===== src/rtl/riscv_pkg.sv =====
// riscv_pkg: shared RV32I definitions for the front-end pipeline.
// Contents: base opcode values, instruction-format encodings and the
// canonical NOP (addi x0,x0,0).
package riscv_pkg;

  localparam logic [6:0] OP_R      = 7'b0110011;
  localparam logic [6:0] OP_IMM    = 7'b0010011;
  localparam logic [6:0] OP_LOAD   = 7'b0000011;
  localparam logic [6:0] OP_JALR   = 7'b1100111;
  localparam logic [6:0] OP_STORE  = 7'b0100011;
  localparam logic [6:0] OP_BRANCH = 7'b1100011;
  localparam logic [6:0] OP_LUI    = 7'b0110111;
  localparam logic [6:0] OP_AUIPC  = 7'b0010111;
  localparam logic [6:0] OP_JAL    = 7'b1101111;

  typedef enum logic [2:0] {
    FMT_R   = 3'd0,
    FMT_I   = 3'd1,
    FMT_S   = 3'd2,
    FMT_B   = 3'd3,
    FMT_U   = 3'd4,
    FMT_J   = 3'd5,
    FMT_ILL = 3'd7
  } fmt_e;

  localparam logic [31:0] NOP_INSTR = 32'h0000_0013;

endpackage


===== src/rtl/rv_decode.sv =====
// rv_decode: purely combinational RV32I field decoder.
// Ports:
//   instr_i            32-bit instruction word
//   opcode_o           instr[6:0]
//   rs1_o/rs2_o/rd_o   register fields, zero when the format does not use them
//   funct3_o/funct7_o  function fields, zero when not applicable
//   imm_o              sign-extended immediate (zero for R and illegal)
//   fmt_o              instruction format (fmt_e encoding)
//   rs1_en_o/rs2_en_o  register-read enables
//   rd_en_o            register-write enable (suppressed for rd = x0)
//   illegal_o          opcode not in the supported RV32I base set
module rv_decode
  import riscv_pkg::*;
#(
  parameter int XLEN = 32
) (
  input  logic [31:0]     instr_i,
  output logic [6:0]      opcode_o,
  output logic [4:0]      rs1_o,
  output logic [4:0]      rs2_o,
  output logic [4:0]      rd_o,
  output logic [2:0]      funct3_o,
  output logic [6:0]      funct7_o,
  output logic [XLEN-1:0] imm_o,
  output logic [2:0]      fmt_o,
  output logic            rs1_en_o,
  output logic            rs2_en_o,
  output logic            rd_en_o,
  output logic            illegal_o
);

  fmt_e        fmt;
  logic [31:0] imm32;
  logic        writes_rd;

  always_comb begin
    fmt   = FMT_ILL;
    imm32 = '0;
    unique case (instr_i[6:0])
      OP_R: fmt = FMT_R;
      OP_IMM, OP_LOAD, OP_JALR: begin
        fmt   = FMT_I;
        imm32 = {{20{instr_i[31]}}, instr_i[31:20]};
      end
      OP_STORE: begin
        fmt   = FMT_S;
        imm32 = {{20{instr_i[31]}}, instr_i[31:25], instr_i[11:7]};
      end
      OP_BRANCH: begin
        fmt   = FMT_B;
        imm32 = {{19{instr_i[31]}}, instr_i[31], instr_i[7], instr_i[30:25],
                 instr_i[11:8], 1'b0};
      end
      OP_LUI, OP_AUIPC: begin
        fmt   = FMT_U;
        imm32 = {instr_i[31:12], 12'b0};
      end
      OP_JAL: begin
        fmt   = FMT_J;
        imm32 = {{11{instr_i[31]}}, instr_i[31], instr_i[19:12], instr_i[20],
                 instr_i[30:21], 1'b0};
      end
      default: begin
        fmt   = FMT_ILL;
        imm32 = '0;
      end
    endcase
  end

  // Formats that own rs1 (R/I/S/B) are exactly the ones that carry funct3.
  assign rs1_en_o  = (fmt == FMT_R) || (fmt == FMT_I) || (fmt == FMT_S) || (fmt == FMT_B);
  assign rs2_en_o  = (fmt == FMT_R) || (fmt == FMT_S) || (fmt == FMT_B);
  assign writes_rd = (fmt == FMT_R) || (fmt == FMT_I) || (fmt == FMT_U) || (fmt == FMT_J);
  // Writes to x0 are architecturally dropped, so never request them.
  assign rd_en_o   = writes_rd && (instr_i[11:7] != 5'd0);

  assign opcode_o  = instr_i[6:0];
  assign rs1_o     = rs1_en_o ? instr_i[19:15] : 5'd0;
  assign rs2_o     = rs2_en_o ? instr_i[24:20] : 5'd0;
  assign rd_o      = rd_en_o  ? instr_i[11:7]  : 5'd0;
  assign funct3_o  = rs1_en_o ? instr_i[14:12] : 3'd0;
  assign funct7_o  = (fmt == FMT_R) ? instr_i[31:25] : 7'd0;
  assign imm_o     = XLEN'($signed(imm32));
  assign fmt_o     = fmt;
  assign illegal_o = (fmt == FMT_ILL);

endmodule


===== src/rtl/if_id_stage.sv =====
// if_id_stage: registered IF/ID boundary of the RV32I core.
// Buffers fetched {instr, pc} pairs in a DEPTH-entry FIFO behind a
// valid/ready handshake, supports a synchronous flush for redirects and
// decodes the head entry.
// Ports:
//   clk, rst_n             clock (rising edge), asynchronous active-low reset
//   flush_i                drop all buffered entries on the next edge
//   in_valid/in_ready      fetch-side handshake; in_instr/in_pc payload
//   out_valid/out_ready    decode-side handshake on the head entry
//   out_instr/out_pc       head entry (NOP / 0 when empty)
//   opcode..illegal        decode of the head entry (decode of NOP when empty)
module if_id_stage
  import riscv_pkg::*;
#(
  parameter int          XLEN  = 32,
  parameter int          DEPTH = 2,
  parameter logic [31:0] NOP   = NOP_INSTR
) (
  input  logic            clk,
  input  logic            rst_n,
  input  logic            flush_i,
  input  logic            in_valid,
  output logic            in_ready,
  input  logic [31:0]     in_instr,
  input  logic [XLEN-1:0] in_pc,
  output logic            out_valid,
  input  logic            out_ready,
  output logic [31:0]     out_instr,
  output logic [XLEN-1:0] out_pc,
  output logic [6:0]      opcode,
  output logic [4:0]      rs1,
  output logic [4:0]      rs2,
  output logic [4:0]      rd,
  output logic [2:0]      funct3,
  output logic [6:0]      funct7,
  output logic [XLEN-1:0] imm,
  output logic [2:0]      fmt,
  output logic            rs1_en,
  output logic            rs2_en,
  output logic            rd_en,
  output logic            illegal
);

  localparam int PW = (DEPTH > 1) ? $clog2(DEPTH) : 1;
  localparam int CW = $clog2(DEPTH + 1);

  logic [CW-1:0]   count_q, count_d;
  logic [PW-1:0]   wptr_q, wptr_d;
  logic [PW-1:0]   rptr_q, rptr_d;
  logic [31:0]     instr_mem_q [DEPTH];
  logic [XLEN-1:0] pc_mem_q    [DEPTH];
  logic            push, pop;
  logic            dec_illegal;

  function automatic logic [PW-1:0] ptr_inc(input logic [PW-1:0] p);
    return (p == PW'(DEPTH - 1)) ? '0 : p + 1'b1;
  endfunction

  assign in_ready  = (count_q != CW'(DEPTH));
  assign out_valid = (count_q != '0);
  assign push      = in_valid && in_ready;
  assign pop       = out_valid && out_ready;

  always_comb begin
    count_d = count_q;
    wptr_d  = wptr_q;
    rptr_d  = rptr_q;
    if (flush_i) begin
      count_d = '0;
      wptr_d  = '0;
      rptr_d  = '0;
    end else begin
      if (push) wptr_d = ptr_inc(wptr_q);
      if (pop)  rptr_d = ptr_inc(rptr_q);
      if (push && !pop)      count_d = count_q + 1'b1;
      else if (pop && !push) count_d = count_q - 1'b1;
    end
  end

  always_ff @(posedge clk or negedge rst_n) begin
    if (!rst_n) begin
      count_q <= '0;
      wptr_q  <= '0;
      rptr_q  <= '0;
    end else begin
      count_q <= count_d;
      wptr_q  <= wptr_d;
      rptr_q  <= rptr_d;
    end
  end

  // Storage is never read while its slot is empty, so it needs no reset.
  always_ff @(posedge clk) begin
    if (push && !flush_i) begin
      instr_mem_q[wptr_q] <= in_instr;
      pc_mem_q[wptr_q]    <= in_pc;
    end
  end

  assign out_instr = out_valid ? instr_mem_q[rptr_q] : NOP;
  assign out_pc    = out_valid ? pc_mem_q[rptr_q]    : '0;

  rv_decode #(.XLEN(XLEN)) u_decode (
    .instr_i   (out_instr),
    .opcode_o  (opcode),
    .rs1_o     (rs1),
    .rs2_o     (rs2),
    .rd_o      (rd),
    .funct3_o  (funct3),
    .funct7_o  (funct7),
    .imm_o     (imm),
    .fmt_o     (fmt),
    .rs1_en_o  (rs1_en),
    .rs2_en_o  (rs2_en),
    .rd_en_o   (rd_en),
    .illegal_o (dec_illegal)
  );

  // An empty stage presents NOP, which must never be flagged.
  assign illegal = out_valid && dec_illegal;

endmodule


===== config.mk =====
export PLATFORM = ihp-sg13g2
export DESIGN_NAME = if_id_stage
export DESIGN_NICKNAME = d
export VERILOG_FILES = /design/src/rtl/riscv_pkg.sv /design/src/rtl/rv_decode.sv /design/src/rtl/if_id_stage.sv
export SDC_FILE = /design/constraint.sdc
export NUM_CORES = 1
export LEC_CHECK = 0
export ABC_AREA = 1
export BUFFER_PORTS_ARGS = -buffer_cell sg13g2_buf_1
export CAP_MARGIN = 20
export CORE_ASPECT_RATIO = 0.8
export CORE_MARGIN = 20
export CORE_UTILIZATION = 48
export DETAILED_ROUTE_END_ITERATION = 6
export PLACE_DENSITY_LB_ADDON = 0.3
export SYNTH_ARGS = -nofsm -noshare
export SYNTH_HDL_FRONTEND = slang
export SYNTH_SLANG_ARGS = --single-unit
export TNS_END_PERCENT = 1

===== constraint.sdc =====
create_clock -name clk -period 1.4 [get_ports clk]
set_input_delay 0.21 -clock clk [delete_from_list [all_inputs] [get_ports clk]]
set_output_delay 0.21 -clock clk [all_outputs]
set_load 0.05 [all_outputs]

==> flow_metrics.env, run 1 <==
export IMPL_fanout_violations=1
export IMPL_wl_um=36300
export IMPL_antenna_found_initial=0
export IMPL_area_grow_syn2layout_pct=66.3
export IMPL_weighted_congestion_reported_at_the_end_of_routability_driven_placement=0.550
export IMPL_pwr_dens_nw_per_um2=799
export IMPL_die_height_um=184
export IMPL_synth_area_leaders="sg13g2_dfrbpq_1, sg13g2_o21ai_1, sg13g2_nand2_1, sg13g2_inv_1, sg13g2_nor2_1"
export IMPL_timing_final_crit_share_pct=149
export IMPL_cp_data_arrival_time_ns=1.88
export IMPL_die_area_um2=40300
export IMPL_initial_utilization_pct=49.4
export IMPL_drv_slew=0
export IMPL_status="complete, but fails checks"
export IMPL_setup_viol=131
export IMPL_grt_pass1_vias=7376
export IMPL_pre_cts_slack_ns=-0.232
export IMPL_dpl_hpwl_um=24600
export IMPL_dr_total_vias=7660
export IMPL_largest_net_degree_at_the_start_of_global_routing=17
export IMPL_p_leak_nw=515
export IMPL_timing_clock_skew_ns=0.0110
export IMPL_layout_filler_cells=931
export IMPL_synth_warning_count=1
export IMPL_tapCellCount=0
export IMPL_crit_required_ns=1.19
export IMPL_globalRouteTotalUtil_pct=11.4
export IMPL_synthFlopType="sg13g2_dfrbpq_1"
export IMPL_number_of_remaining_drc_errors=0
export IMPL_yosys_register_bits=132
export IMPL_drt_initial_drc_count=536
export IMPL_hold_slack_ns=0.0297
export IMPL_stdcell_area_um2=20500
export IMPL_cts_inserted_buffers=49
export IMPL_regArea_um2=6470
export IMPL_wirelength_metal2_um=19900
export IMPL_achievable_frequency_mhz=479
export IMPL_antennaDiodeCount=0
export IMPL_worst_setup_path_type="flop to output pin"
export IMPL_postLayoutSetupSlackWorst_ns=-0.686
export IMPL_grt_first_pass_wirelength_um=52700
export IMPL_synth_common_cells="sg13g2_o21ai_1, sg13g2_nand2_1, sg13g2_inv_1, sg13g2_dfrbpq_1, sg13g2_nor2_1"
export IMPL_place_port_buffers=205
export IMPL_layout_drive_gt1_share_pct=26.7
export IMPL_clock_latency_ns=0.37
export IMPL_critPathCaptureType="output pin"
export IMPL_ir_worst_vdd_mv=12.9
export IMPL_synthesis_instances=868
export IMPL_worstSetupStartpointType="flop"
export IMPL_die_x_extent_um=219
export IMPL_kind_of_path_behind_the_tightest_hold_check="input pin to flop"
export IMPL_nets=1462
export IMPL_max_cap_violations=0
export IMPL_final_core_utilization_pct=82.1
export IMPL_worst_setup_hold_path_clk_slew_ns=0.02
export IMPL_timing_critical_path_fanout_max=6
export IMPL_synth_area_um2=12400
export IMPL_dp_cells=1312
export IMPL_cts_sinks=132
export IMPL_max_slew_margin_rel_pct=89.4
export IMPL_globalRoute_totalOverflow=0
export IMPL_stdcell_count=1396
export IMPL_synth_top_area_share_pct=52.3
export IMPL_synth_yosys_seq_area_share_pct=52.3
export IMPL_clk_root_buffer_cell="sg13g2_buf_8"
export IMPL_place_area_um2=17900
export IMPL_coreArea_um2=25000
export IMPL_yosysUniqueCellTypes=25
export IMPL_detail_route_vias_per_cell=5.49
export IMPL_timing_final_crit_period_ns=2.09
export IMPL_finalHoldViolCount=0
export IMPL_synth_area_per_cell_um2=14.2
export IMPL_drt_wirelength_per_cell_um=26.0
export IMPL_cts_tree="built"
export IMPL_worst_slew_pin_transition_ns=0.266
export IMPL_top_layer_used="Metal5"
export IMPL_rsz0062_at_grt="true"
export IMPL_clock_tree_htree_level_count=5
export IMPL_detailroute_wirelength_metal3_um=14200
export IMPL_drtPass1Iterations=5
export IMPL_detail_route_antenna_nets=0
export IMPL_yosysMostFrequentCell="sg13g2_o21ai_1"
export IMPL_floorplan_io_pins=206
export IMPL_placementRows=37
export IMPL_synthDominantAreaCellType="sg13g2_dfrbpq_1"
export IMPL_max_clock_path_buffers=3
export IMPL_route_metal4_wl_um=2160
export IMPL_failed_checks="fanout limit, setup timing"
export IMPL_multi_input_comb_area_um2=4860
## layout make-up
| cell class | count | area share [%] |
|---|---|---|
| clock inverter | 4 | 0.106 |
| inverter | 140 | 3.83 |
| sequential | 132 | 31.5 |
| timing repair buffer | 408 | 29.1 |
| tie | 128 | 4.52 |
| clock buffer | 50 | 7.36 |
| multi-input combinational | 534 | 23.6 |
## stage by stage
stage	setup TNS, ns	power (W)
3_5_place_dp	-10.41	0.0110
3_3_place_gp	-6.18	0.0109
6_report	-48.39	0.0164
2_1_floorplan	-41.24	0.00889
4_1_cts	-46.22	0.0160
5_1_grt	-60.01	0.0170
## report_power, final
group	internal, W	switching (W)
registers	0.00628	0.000350
logic	0.00220	0.00275
clock network	0.00340	0.00145
total	0.0119	0.00455
## sequential cells by signal, summed over array words and instances (netlist names)
name	cells
wptr_q	1
count_q	2
pc_mem_q	64
instr_mem_q	64
rptr_q	1
## path summary, 6_finish.rpt
path,startpoint,cells past startpoint,to,slack [ns]
worst max-delay path,rptr_q,16,opcode[1],-0.69
worst min-delay path,in_instr[17],3,instr_mem_q[0][17],0.03
worst max register to register,count_q[0],10,instr_mem_q[0][6],-0.01
worst min register to register,instr_mem_q[0][22],2,instr_mem_q[0][22],0.29
max in group asynchronous,rst_n,1,wptr_q,1.27
min in group asynchronous,rst_n,1,count_q[1],0.11
## layer usage
metal | vias up | GRT usage (%)
Metal5 | - | 0
Metal4 | 6 | 0.664
Metal3 | 310 | 16.2
Metal2 | 3572 | 30.4
Metal1 | 3772 | -
## cells in the final DEF, fill, tap and decap left out
| cell type | synthesis | routed |
|---|---|---|
| sg13g2_nor3_2 | 2 | 9 |
| sg13g2_a21oi_2 | 2 | 37 |
| sg13g2_nor2_1 | 60 | 53 |
| sg13g2_nand2_1 | 164 | 152 |
| sg13g2_inv_1 | 136 | 136 |
| sg13g2_nor2b_2 | 6 | 15 |
| sg13g2_nor2b_1 | 13 | 4 |
| sg13g2_nor3_1 | 20 | 13 |
| sg13g2_inv_4 | 3 | 3 |
| sg13g2_nand2b_1 | 1 | 1 |
| sg13g2_nand3_1 | 20 | 20 |
| sg13g2_a21o_1 | 1 | 1 |
| sg13g2_dfrbpq_1 | 132 | 129 |
| sg13g2_buf_4 | 1 | 23 |
| sg13g2_buf_8 | 4 | 183 |
| sg13g2_a21oi_1 | 44 | 9 |
| sg13g2_buf_16 | 2 | 24 |
| sg13g2_nand2_2 | 7 | 19 |
| sg13g2_nand3b_1 | 1 | 1 |
| sg13g2_tiehi | 1 | 128 |
| sg13g2_nand4_1 | 3 | 3 |
| sg13g2_dlygate4sd3_1 | 0 | 1 |
| sg13g2_inv_2 | 1 | 5 |
| sg13g2_buf_1 | 54 | 183 |
| sg13g2_dfrbpq_2 | 0 | 3 |
| sg13g2_o21ai_1 | 189 | 189 |
| sg13g2_nor2_2 | 1 | 8 |
| sg13g2_buf_2 | 0 | 44 |
## logic make-up after synthesis
kind of cell / Yosys count / synth area share, %
other cells: 1 / 0.0587
flops: 132 / 52.3
compound gates: 236 / 17.4
buf+inv: 201 / 11.1
simple gates: 298 / 19.1
## timing repair
action	CTS	global route
setup buffers	27	2
hold buffers	0	1
pin swaps	12	10
endpoints found under the hold margin	0	1
gates resized for setup	88	75
gates cloned	0	0
setup endpoints to repair	133	194
## critical path, stage by stage (launching register included)
cell,delay [ns]
sg13g2_dfrbpq_2,0.22
sg13g2_buf_2,0.10
sg13g2_nand2_2,0.03
sg13g2_nand3_1,0.13
sg13g2_buf_1,0.11
sg13g2_buf_1,0.07
sg13g2_buf_2,0.07
sg13g2_buf_1,0.07
sg13g2_buf_1,0.07
sg13g2_buf_1,0.08
sg13g2_buf_2,0.08
sg13g2_buf_2,0.07
sg13g2_buf_1,0.07
sg13g2_buf_1,0.08
sg13g2_buf_2,0.08
sg13g2_buf_8,0.08
sg13g2_buf_16,0.08
Power figures use the tool's default switching activity.
==> run 2: changes to the inputs <==
- CELL_PAD_IN_SITES_DETAIL_PLACEMENT: not set -> 0
- CELL_PAD_IN_SITES_GLOBAL_PLACEMENT: not set -> 1
- CORE_UTILIZATION: 48 -> 41
- clock period: 1.4 -> 2.25 ns (I/O delays scaled with it)
==> run 2 against run 1 <==
The run ends with fanout limit unresolved. Sequential power down 38%. Wire length decreased by 17%. Combinational power down 54%. Global-route usage down 2.7 points. Total power decreased by 43%. Core utilization decreased by 22 points. Final area is 14% lower.
==> flow_metrics.env, run 2 (synthesized netlist as in run 1, its figures left out) <==
export IMPL_clk_root_buffer_cell="sg13g2_buf_8"
export IMPL_area_grow_syn2layout_pct=43.2
export IMPL_hold_path_startpoint="in_instr[9]"
export IMPL_setup_reg_to_reg_worst_slack_ns=0.78
export IMPL_crit_required_ns=1.91
export IMPL_max_slew_margin_rel_pct=87.8
export IMPL_final_common_cell="sg13g2_buf_1"
export IMPL_min_delay_worst_endpoint="instr_mem_q[1][9]"
export IMPL_finalHoldViolCount=0
export IMPL_reg2reg_depth=9
export IMPL_clock_tree_htree_level_count=5
export IMPL_largest_net_degree_at_the_start_of_global_routing=17
export IMPL_cts_inserted_buffers=49
export IMPL_final_cell_mix="sg13g2_buf_1, sg13g2_o21ai_1, sg13g2_nand2_1"
export IMPL_ir_worst_vdd_mv=14.1
export IMPL_achievable_frequency_mhz=460
export IMPL_cp_cell_sequence="inv_4 -> buf_8 -> nand2_1 -> nand3_1 -> nor3_2 -> nand2_2 -> nand3_1 -> nor2b_2 -> nand3_1 -> buf_2 -> nand2_2 -> buf_4 -> nor2b_2 -> buf_8"
export IMPL_antenna_found_initial=0
export IMPL_cp_common_cell="sg13g2_nand3_1"
export IMPL_die_height_um=195
export IMPL_drtPass1Iterations=4
export IMPL_grt_first_pass_wirelength_um=45600
export IMPL_cts_sinks=132
export IMPL_regArea_um2=6470
export IMPL_total_switching_power_w=0.00255
export IMPL_worstSetupStartpointType="flop"
export IMPL_weighted_congestion_reported_at_the_end_of_routability_driven_placement=0.559
export IMPL_dpl_hpwl_um=24200
export IMPL_kind_of_path_behind_the_tightest_hold_check="input pin to flop"
export IMPL_max_cap_violations=0
export IMPL_cp_buffers_inverters=5
export IMPL_drv_slew=0
export IMPL_r2r_end="pc_mem_q[0][6]"
export IMPL_p_comb_share_pct=24.5
export IMPL_worst_slew_pin_transition_ns=0.306
export IMPL_reg_top3="instr_mem_q (64), pc_mem_q (64), count_q (2)"
export IMPL_slowest_delay_ns=0.22
export IMPL_cp_data_arrival_time_ns=1.84
export IMPL_worstReg2RegStart="count_q[0]"
export IMPL_hold_buffers=0
export IMPL_globalRouteTotalUtil_pct=8.67
export IMPL_timing_final_crit_period_ns=2.17
export IMPL_number_of_remaining_drc_errors=0
export IMPL_fanout_violations=1
export IMPL_wl_um=30200
export IMPL_tapCellCount=0
export IMPL_drt_wirelength_per_cell_um=23.4
export IMPL_detail_route_antenna_nets=0
export IMPL_dp_cells=1217
export IMPL_worst_setup_hold_path_clk_slew_ns=0.02
export IMPL_timing_clock_skew_ns=0.00648
export IMPL_cell_type_of_the_slowest_stage_on_the_worst_timing_path="sg13g2_dfrbpq_2"
export IMPL_power_frac_seq_pct=43.7
export IMPL_floorplan_io_pins=206
export IMPL_nets=1359
export IMPL_drt_initial_drc_count=262
export IMPL_p_int_w=0.00683
export IMPL_clock_latency_ns=0.37
export IMPL_timing_final_crit_share_pct=96.6
export IMPL_layout_drive_gt1_share_pct=14.7
export IMPL_grt_pass1_vias=6681
export IMPL_place_port_buffers=205
export IMPL_initial_utilization_pct=42.1
export IMPL_layout_filler_cells=1669
export IMPL_worst_setup_path_type="flop to output pin"
export IMPL_final_core_utilization_pct=60.3
export IMPL_critPathCaptureType="output pin"
export IMPL_stdcell_count=1292
export IMPL_cts_tree="built"
export IMPL_multi_input_comb_area_um2=4580
export IMPL_globalRoute_totalOverflow=0
export IMPL_failed_checks="fanout limit"
export IMPL_timing_critical_path_fanout_max=8
export IMPL_die_x_extent_um=234
export IMPL_clockPowerShare_pct=31.8
export IMPL_hold_path_cell_count=3
export IMPL_antennaDiodeCount=0
export IMPL_pwr_dens_nw_per_um2=530
export IMPL_p_total_w=0.00938
export IMPL_dr_total_vias=6531
export IMPL_status="complete, but fails checks"
export IMPL_detail_route_vias_per_cell=5.05
export IMPL_rsz0062_at_grt="true"
export IMPL_die_area_um2=45700
export IMPL_power_share_switching_pct=27.2
export IMPL_p_leak_nw=845
export IMPL_coreArea_um2=29300
export IMPL_placementRows=40
export IMPL_cpLargestDelayFamily="simple AND/OR/NAND/NOR gates"
export IMPL_max_clock_path_buffers=3
export IMPL_setup_viol=0
## run 2: power groups by stage
stage	registers (W)	logic, W	clock network [W]
floorplan	0.00406	0.00146	0
global placement	0.00411	0.00214	0
detailed placement	0.00412	0.00217	0
CTS	0.00410	0.00225	0.00301
global route	0.00414	0.00249	0.00314
finish	0.00410	0.00230	0.00299
## run 2: timing repair
item                                   in CTS  in global routing
setup endpoints to repair                  59                 76
resized for setup                          24                 28
pin swaps                                   5                 11
endpoints found under the hold margin       0                  0
setup buffers                               6                 16
## run 2: worst max path at each step
| stage | slack, ns | cells after the start | end | startpoint |
|---|---|---|---|---|
| 2_1_floorplan | -0.08 | 12 | rd[0] | count_q[1] |
| 3_3_place_gp | 0.23 | 13 | rs1[4] | rptr_q |
| 3_5_place_dp | 0.10 | 14 | rs1[4] | rptr_q |
| 4_1_cts | -0.007 | 15 | rd_en | rptr_q |
| 5_1_grt | -0.08 | 14 | rs1[3] | count_q[0] |
| 6_report | 0.08 | 14 | rs1[3] | rptr_q |
## run 2: layout make-up
cell class,count,share of cell area (%)
tie,128,5.25
sequential,132,36.6
timing repair buffer,305,19.2
clock inverter,4,0.123
inverter,140,4.43
multi-input combinational,534,25.9
clock buffer,49,8.50
## run 2: worst min-delay path: stages
cell and delay (ns):
sg13g2_buf_1 0.05, sg13g2_inv_1 0.04, sg13g2_o21ai_1 0.06
## run 2: per-layer routing
metal | up-vias | wire length, um | global-route usage (%)
Metal5 | - | 0 | 0
Metal4 | 0 | 343 | 0
Metal3 | 69 | 13500 | 14.4
Metal2 | 2902 | 16400 | 21.0
Metal1 | 3560 | - | -
## run 2: per-stage QoR
step / TNS (ns) / hold slack (ns) / cell area, um^2 / worst slack, ns
floorplan: -0.487 / 0.268 / 13300 / -0.0812
global placement: 0 / 0.277 / 15800 / 0.226
detailed placement: 0 / 0.281 / 15800 / 0.104
CTS: -0.0112 / 0.131 / 17500 / -0.00656
global route: -1.58 / 0.142 / 17700 / -0.0807
finish: 0 / 0.160 / 17700 / 0.0771
==> run 3: changes to the inputs <==
- CORE_UTILIZATION: 41 -> 37
- clock period: 2.25 -> 1.8 ns (I/O delays scaled with it)
==> run 3 against run 2 <==
The flow finishes with violations (fanout limit, setup timing). Combinational power increased by 50%. Register-to-register slack got worse by 0.53 ns. Total power increased by 31%. Clock skew decreased by 0.0042 ns. Final cell count increased by 5.1%. Critical endpoint is now out_instr[4].
==> flow_metrics.env, run 3 (synthesized netlist as in run 1, its figures left out) <==
export IMPL_cts_tree="built"
export IMPL_clock_latency_ns=0.36
export IMPL_postLayoutSetupSlackWorst_ns=-0.326
export IMPL_layout_filler_cells=1777
export IMPL_ir_worst_vdd_mv=10.5
export IMPL_antenna_found_initial=0
export IMPL_dpl_hpwl_um=24400
export IMPL_status="complete, but fails checks"
export IMPL_detail_route_antenna_nets=0
export IMPL_hold_buffers=0
export IMPL_area_grow_syn2layout_pct=58.1
export IMPL_final_common_cell="sg13g2_o21ai_1"
export IMPL_regArea_um2=6470
export IMPL_timing_final_crit_share_pct=118
export IMPL_cp_common_cell="sg13g2_buf_1"
export IMPL_final_core_utilization_pct=60.3
export IMPL_hold_path_startpoint="in_instr[19]"
export IMPL_fanout_violations=1
export IMPL_max_cap_violations=0
export IMPL_worstSetupStartpointType="flop"
export IMPL_max_slew_margin_rel_pct=80.3
export IMPL_drv_slew=0
export IMPL_globalRouteTotalUtil_pct=8.30
export IMPL_tapCellCount=0
export IMPL_rsz0062_at_grt="true"
export IMPL_cts_inserted_buffers=49
export IMPL_coreArea_um2=32400
export IMPL_die_height_um=203
export IMPL_setup_viol=68
export IMPL_worst_setup_hold_path_clk_slew_ns=0.02
export IMPL_setup_reg_to_reg_worst_slack_ns=0.25
export IMPL_worst_slew_pin_transition_ns=0.493
export IMPL_cts_sinks=132
export IMPL_multi_input_comb_area_um2=4650
export IMPL_crit_required_ns=1.53
export IMPL_min_delay_worst_endpoint="instr_mem_q[1][19]"
export IMPL_timing_critical_path_fanout_max=8
export IMPL_timing_clock_skew_ns=0.00226
export IMPL_clock_tree_htree_level_count=5
export IMPL_die_area_um2=49700
export IMPL_drt_wirelength_per_cell_um=23.0
export IMPL_drt_initial_drc_count=297
export IMPL_placementRows=42
export IMPL_drtPass1Iterations=5
export IMPL_layout_drive_gt1_share_pct=22.3
export IMPL_final_setup_tns_ns=-16.10
export IMPL_pwr_dens_nw_per_um2=629
export IMPL_worstReg2RegStart="count_q[0]"
export IMPL_wl_um=31300
export IMPL_antennaDiodeCount=0
export IMPL_cp_data_arrival_time_ns=1.86
export IMPL_grt_first_pass_wirelength_um=47500
export IMPL_cp_cell_sequence="buf_8 -> buf_8 -> nand2_2 -> nand3_1 -> buf_1 -> buf_1 -> buf_1 -> buf_1 -> buf_2 -> buf_2 -> buf_1 -> buf_1 -> buf_1 -> buf_1 -> buf_2 -> buf_8 -> buf_16"
export IMPL_weighted_congestion_reported_at_the_end_of_routability_driven_placement=0.558
export IMPL_die_x_extent_um=244
export IMPL_number_of_remaining_drc_errors=0
export IMPL_critPathCaptureType="output pin"
export IMPL_slowest_delay_ns=0.20
export IMPL_floorplan_io_pins=206
export IMPL_place_port_buffers=205
export IMPL_detail_route_vias_per_cell=4.97
export IMPL_initial_utilization_pct=38.2
export IMPL_nets=1424
export IMPL_reg2reg_depth=8
export IMPL_clk_root_buffer_cell="sg13g2_buf_8"
export IMPL_r2r_end="pc_mem_q[0][2]"
export IMPL_max_clock_path_buffers=3
export IMPL_reg_top3="instr_mem_q (64), pc_mem_q (64), count_q (2)"
export IMPL_hold_path_cell_count=3
export IMPL_cell_type_of_the_slowest_stage_on_the_worst_timing_path="sg13g2_dfrbpq_2"
export IMPL_failed_checks="fanout limit, setup timing"
export IMPL_achievable_frequency_mhz=470
export IMPL_timing_final_crit_period_ns=2.13
export IMPL_globalRoute_totalOverflow=0
export IMPL_kind_of_path_behind_the_tightest_hold_check="input pin to flop"
export IMPL_p_leak_nw=975
export IMPL_largest_net_degree_at_the_start_of_global_routing=17
export IMPL_grt_pass1_vias=7077
export IMPL_final_cell_mix="sg13g2_o21ai_1, sg13g2_buf_1, sg13g2_buf_8"
export IMPL_worst_setup_path_type="flop to output pin"
export IMPL_finalHoldViolCount=0
export IMPL_dr_total_vias=6744
-- run 3: changes by cell type in the layout (fill, tap and decap cells not counted) --
cell / before / now
sg13g2_buf_8: 101 / 166
sg13g2_buf_1: 206 / 173
sg13g2_buf_4: 4 / 23
sg13g2_buf_2: 27 / 40
sg13g2_a21oi_1: 44 / 34
sg13g2_a21oi_2: 2 / 12
sg13g2_nand2_1: 161 / 158
sg13g2_nand2_2: 10 / 13
sg13g2_buf_16: 16 / 18
sg13g2_nor3_1: 17 / 16
sg13g2_nor3_2: 5 / 6
-- run 3: worst max path at each step --
stage / start / endpoint / slack, ns / cells past startpoint
finish: rptr_q / out_instr[4] / -0.33 / 17
global route: rptr_q / rs1[2] / -0.51 / 14
CTS: count_q[1] / rs1[2] / -0.25 / 14
detailed placement: rptr_q / rd[2] / 0.01 / 12
global placement: rptr_q / rd[2] / 0.06 / 12
floorplan: rptr_q / rd[0] / -0.34 / 12
-- run 3: critical path, delay by kind of cell (launching register included) --
| kind | cells | cell delay [ns] |
|---|---|---|
| buffers and inverters | 15 | 1.11 |
| DFF | 1 | 0.20 |
| and+or+nand+nor | 2 | 0.18 |
-- run 3: layer usage --
metal	up-vias	track usage (%)	wire, um	part of all wire [%]
Metal5	-	0	0	0
Metal4	0	0.226	734	2.3
Metal3	120	14.1	14100	45
Metal2	2932	19.4	16400	53
Metal1	3692	-	-	-
-- run 3: what timing repair did --
| action | CTS | global route |
|---|---|---|
| resized for setup | 46 | 62 |
| setup endpoints to repair | 111 | 105 |
| setup buffers | 30 | 25 |
| pin swaps | 20 | 8 |
| hold endpoints to repair | 0 | 0 |
-- run 3: area by class of cell --
type / instances / share of cell area, %
multi-input combinational: 534 / 23.8
clock buffer: 50 / 7.73
inverter: 140 / 4.01
sequential: 132 / 33.1
clock inverter: 4 / 0.111
tie: 128 / 4.75
timing repair buffer: 370 / 26.5
-- run 3: power by group --
part           switching [W]  total (W)  internal [W]
Clock                0.00108    0.00372       0.00264
Sequential          0.000242    0.00513       0.00489
Combinational        0.00194    0.00344       0.00150
Total                0.00326     0.0123       0.00902
-- run 3: through the flow --
step,std cells,instance area [um^2],setup slack [ns],power [W],hold WS [ns]
after floorplan,995,13300,-0.340,0.00691,0.268
after global placement,1250,17100,0.0641,0.00827,0.277
after detailed placement,1251,17100,0.0114,0.00831,0.281
after CTS,1334,19100,-0.247,0.0122,0.0664
after global routing,1358,19500,-0.506,0.0128,0.0751
final,1358,19500,-0.326,0.0123,0.0897
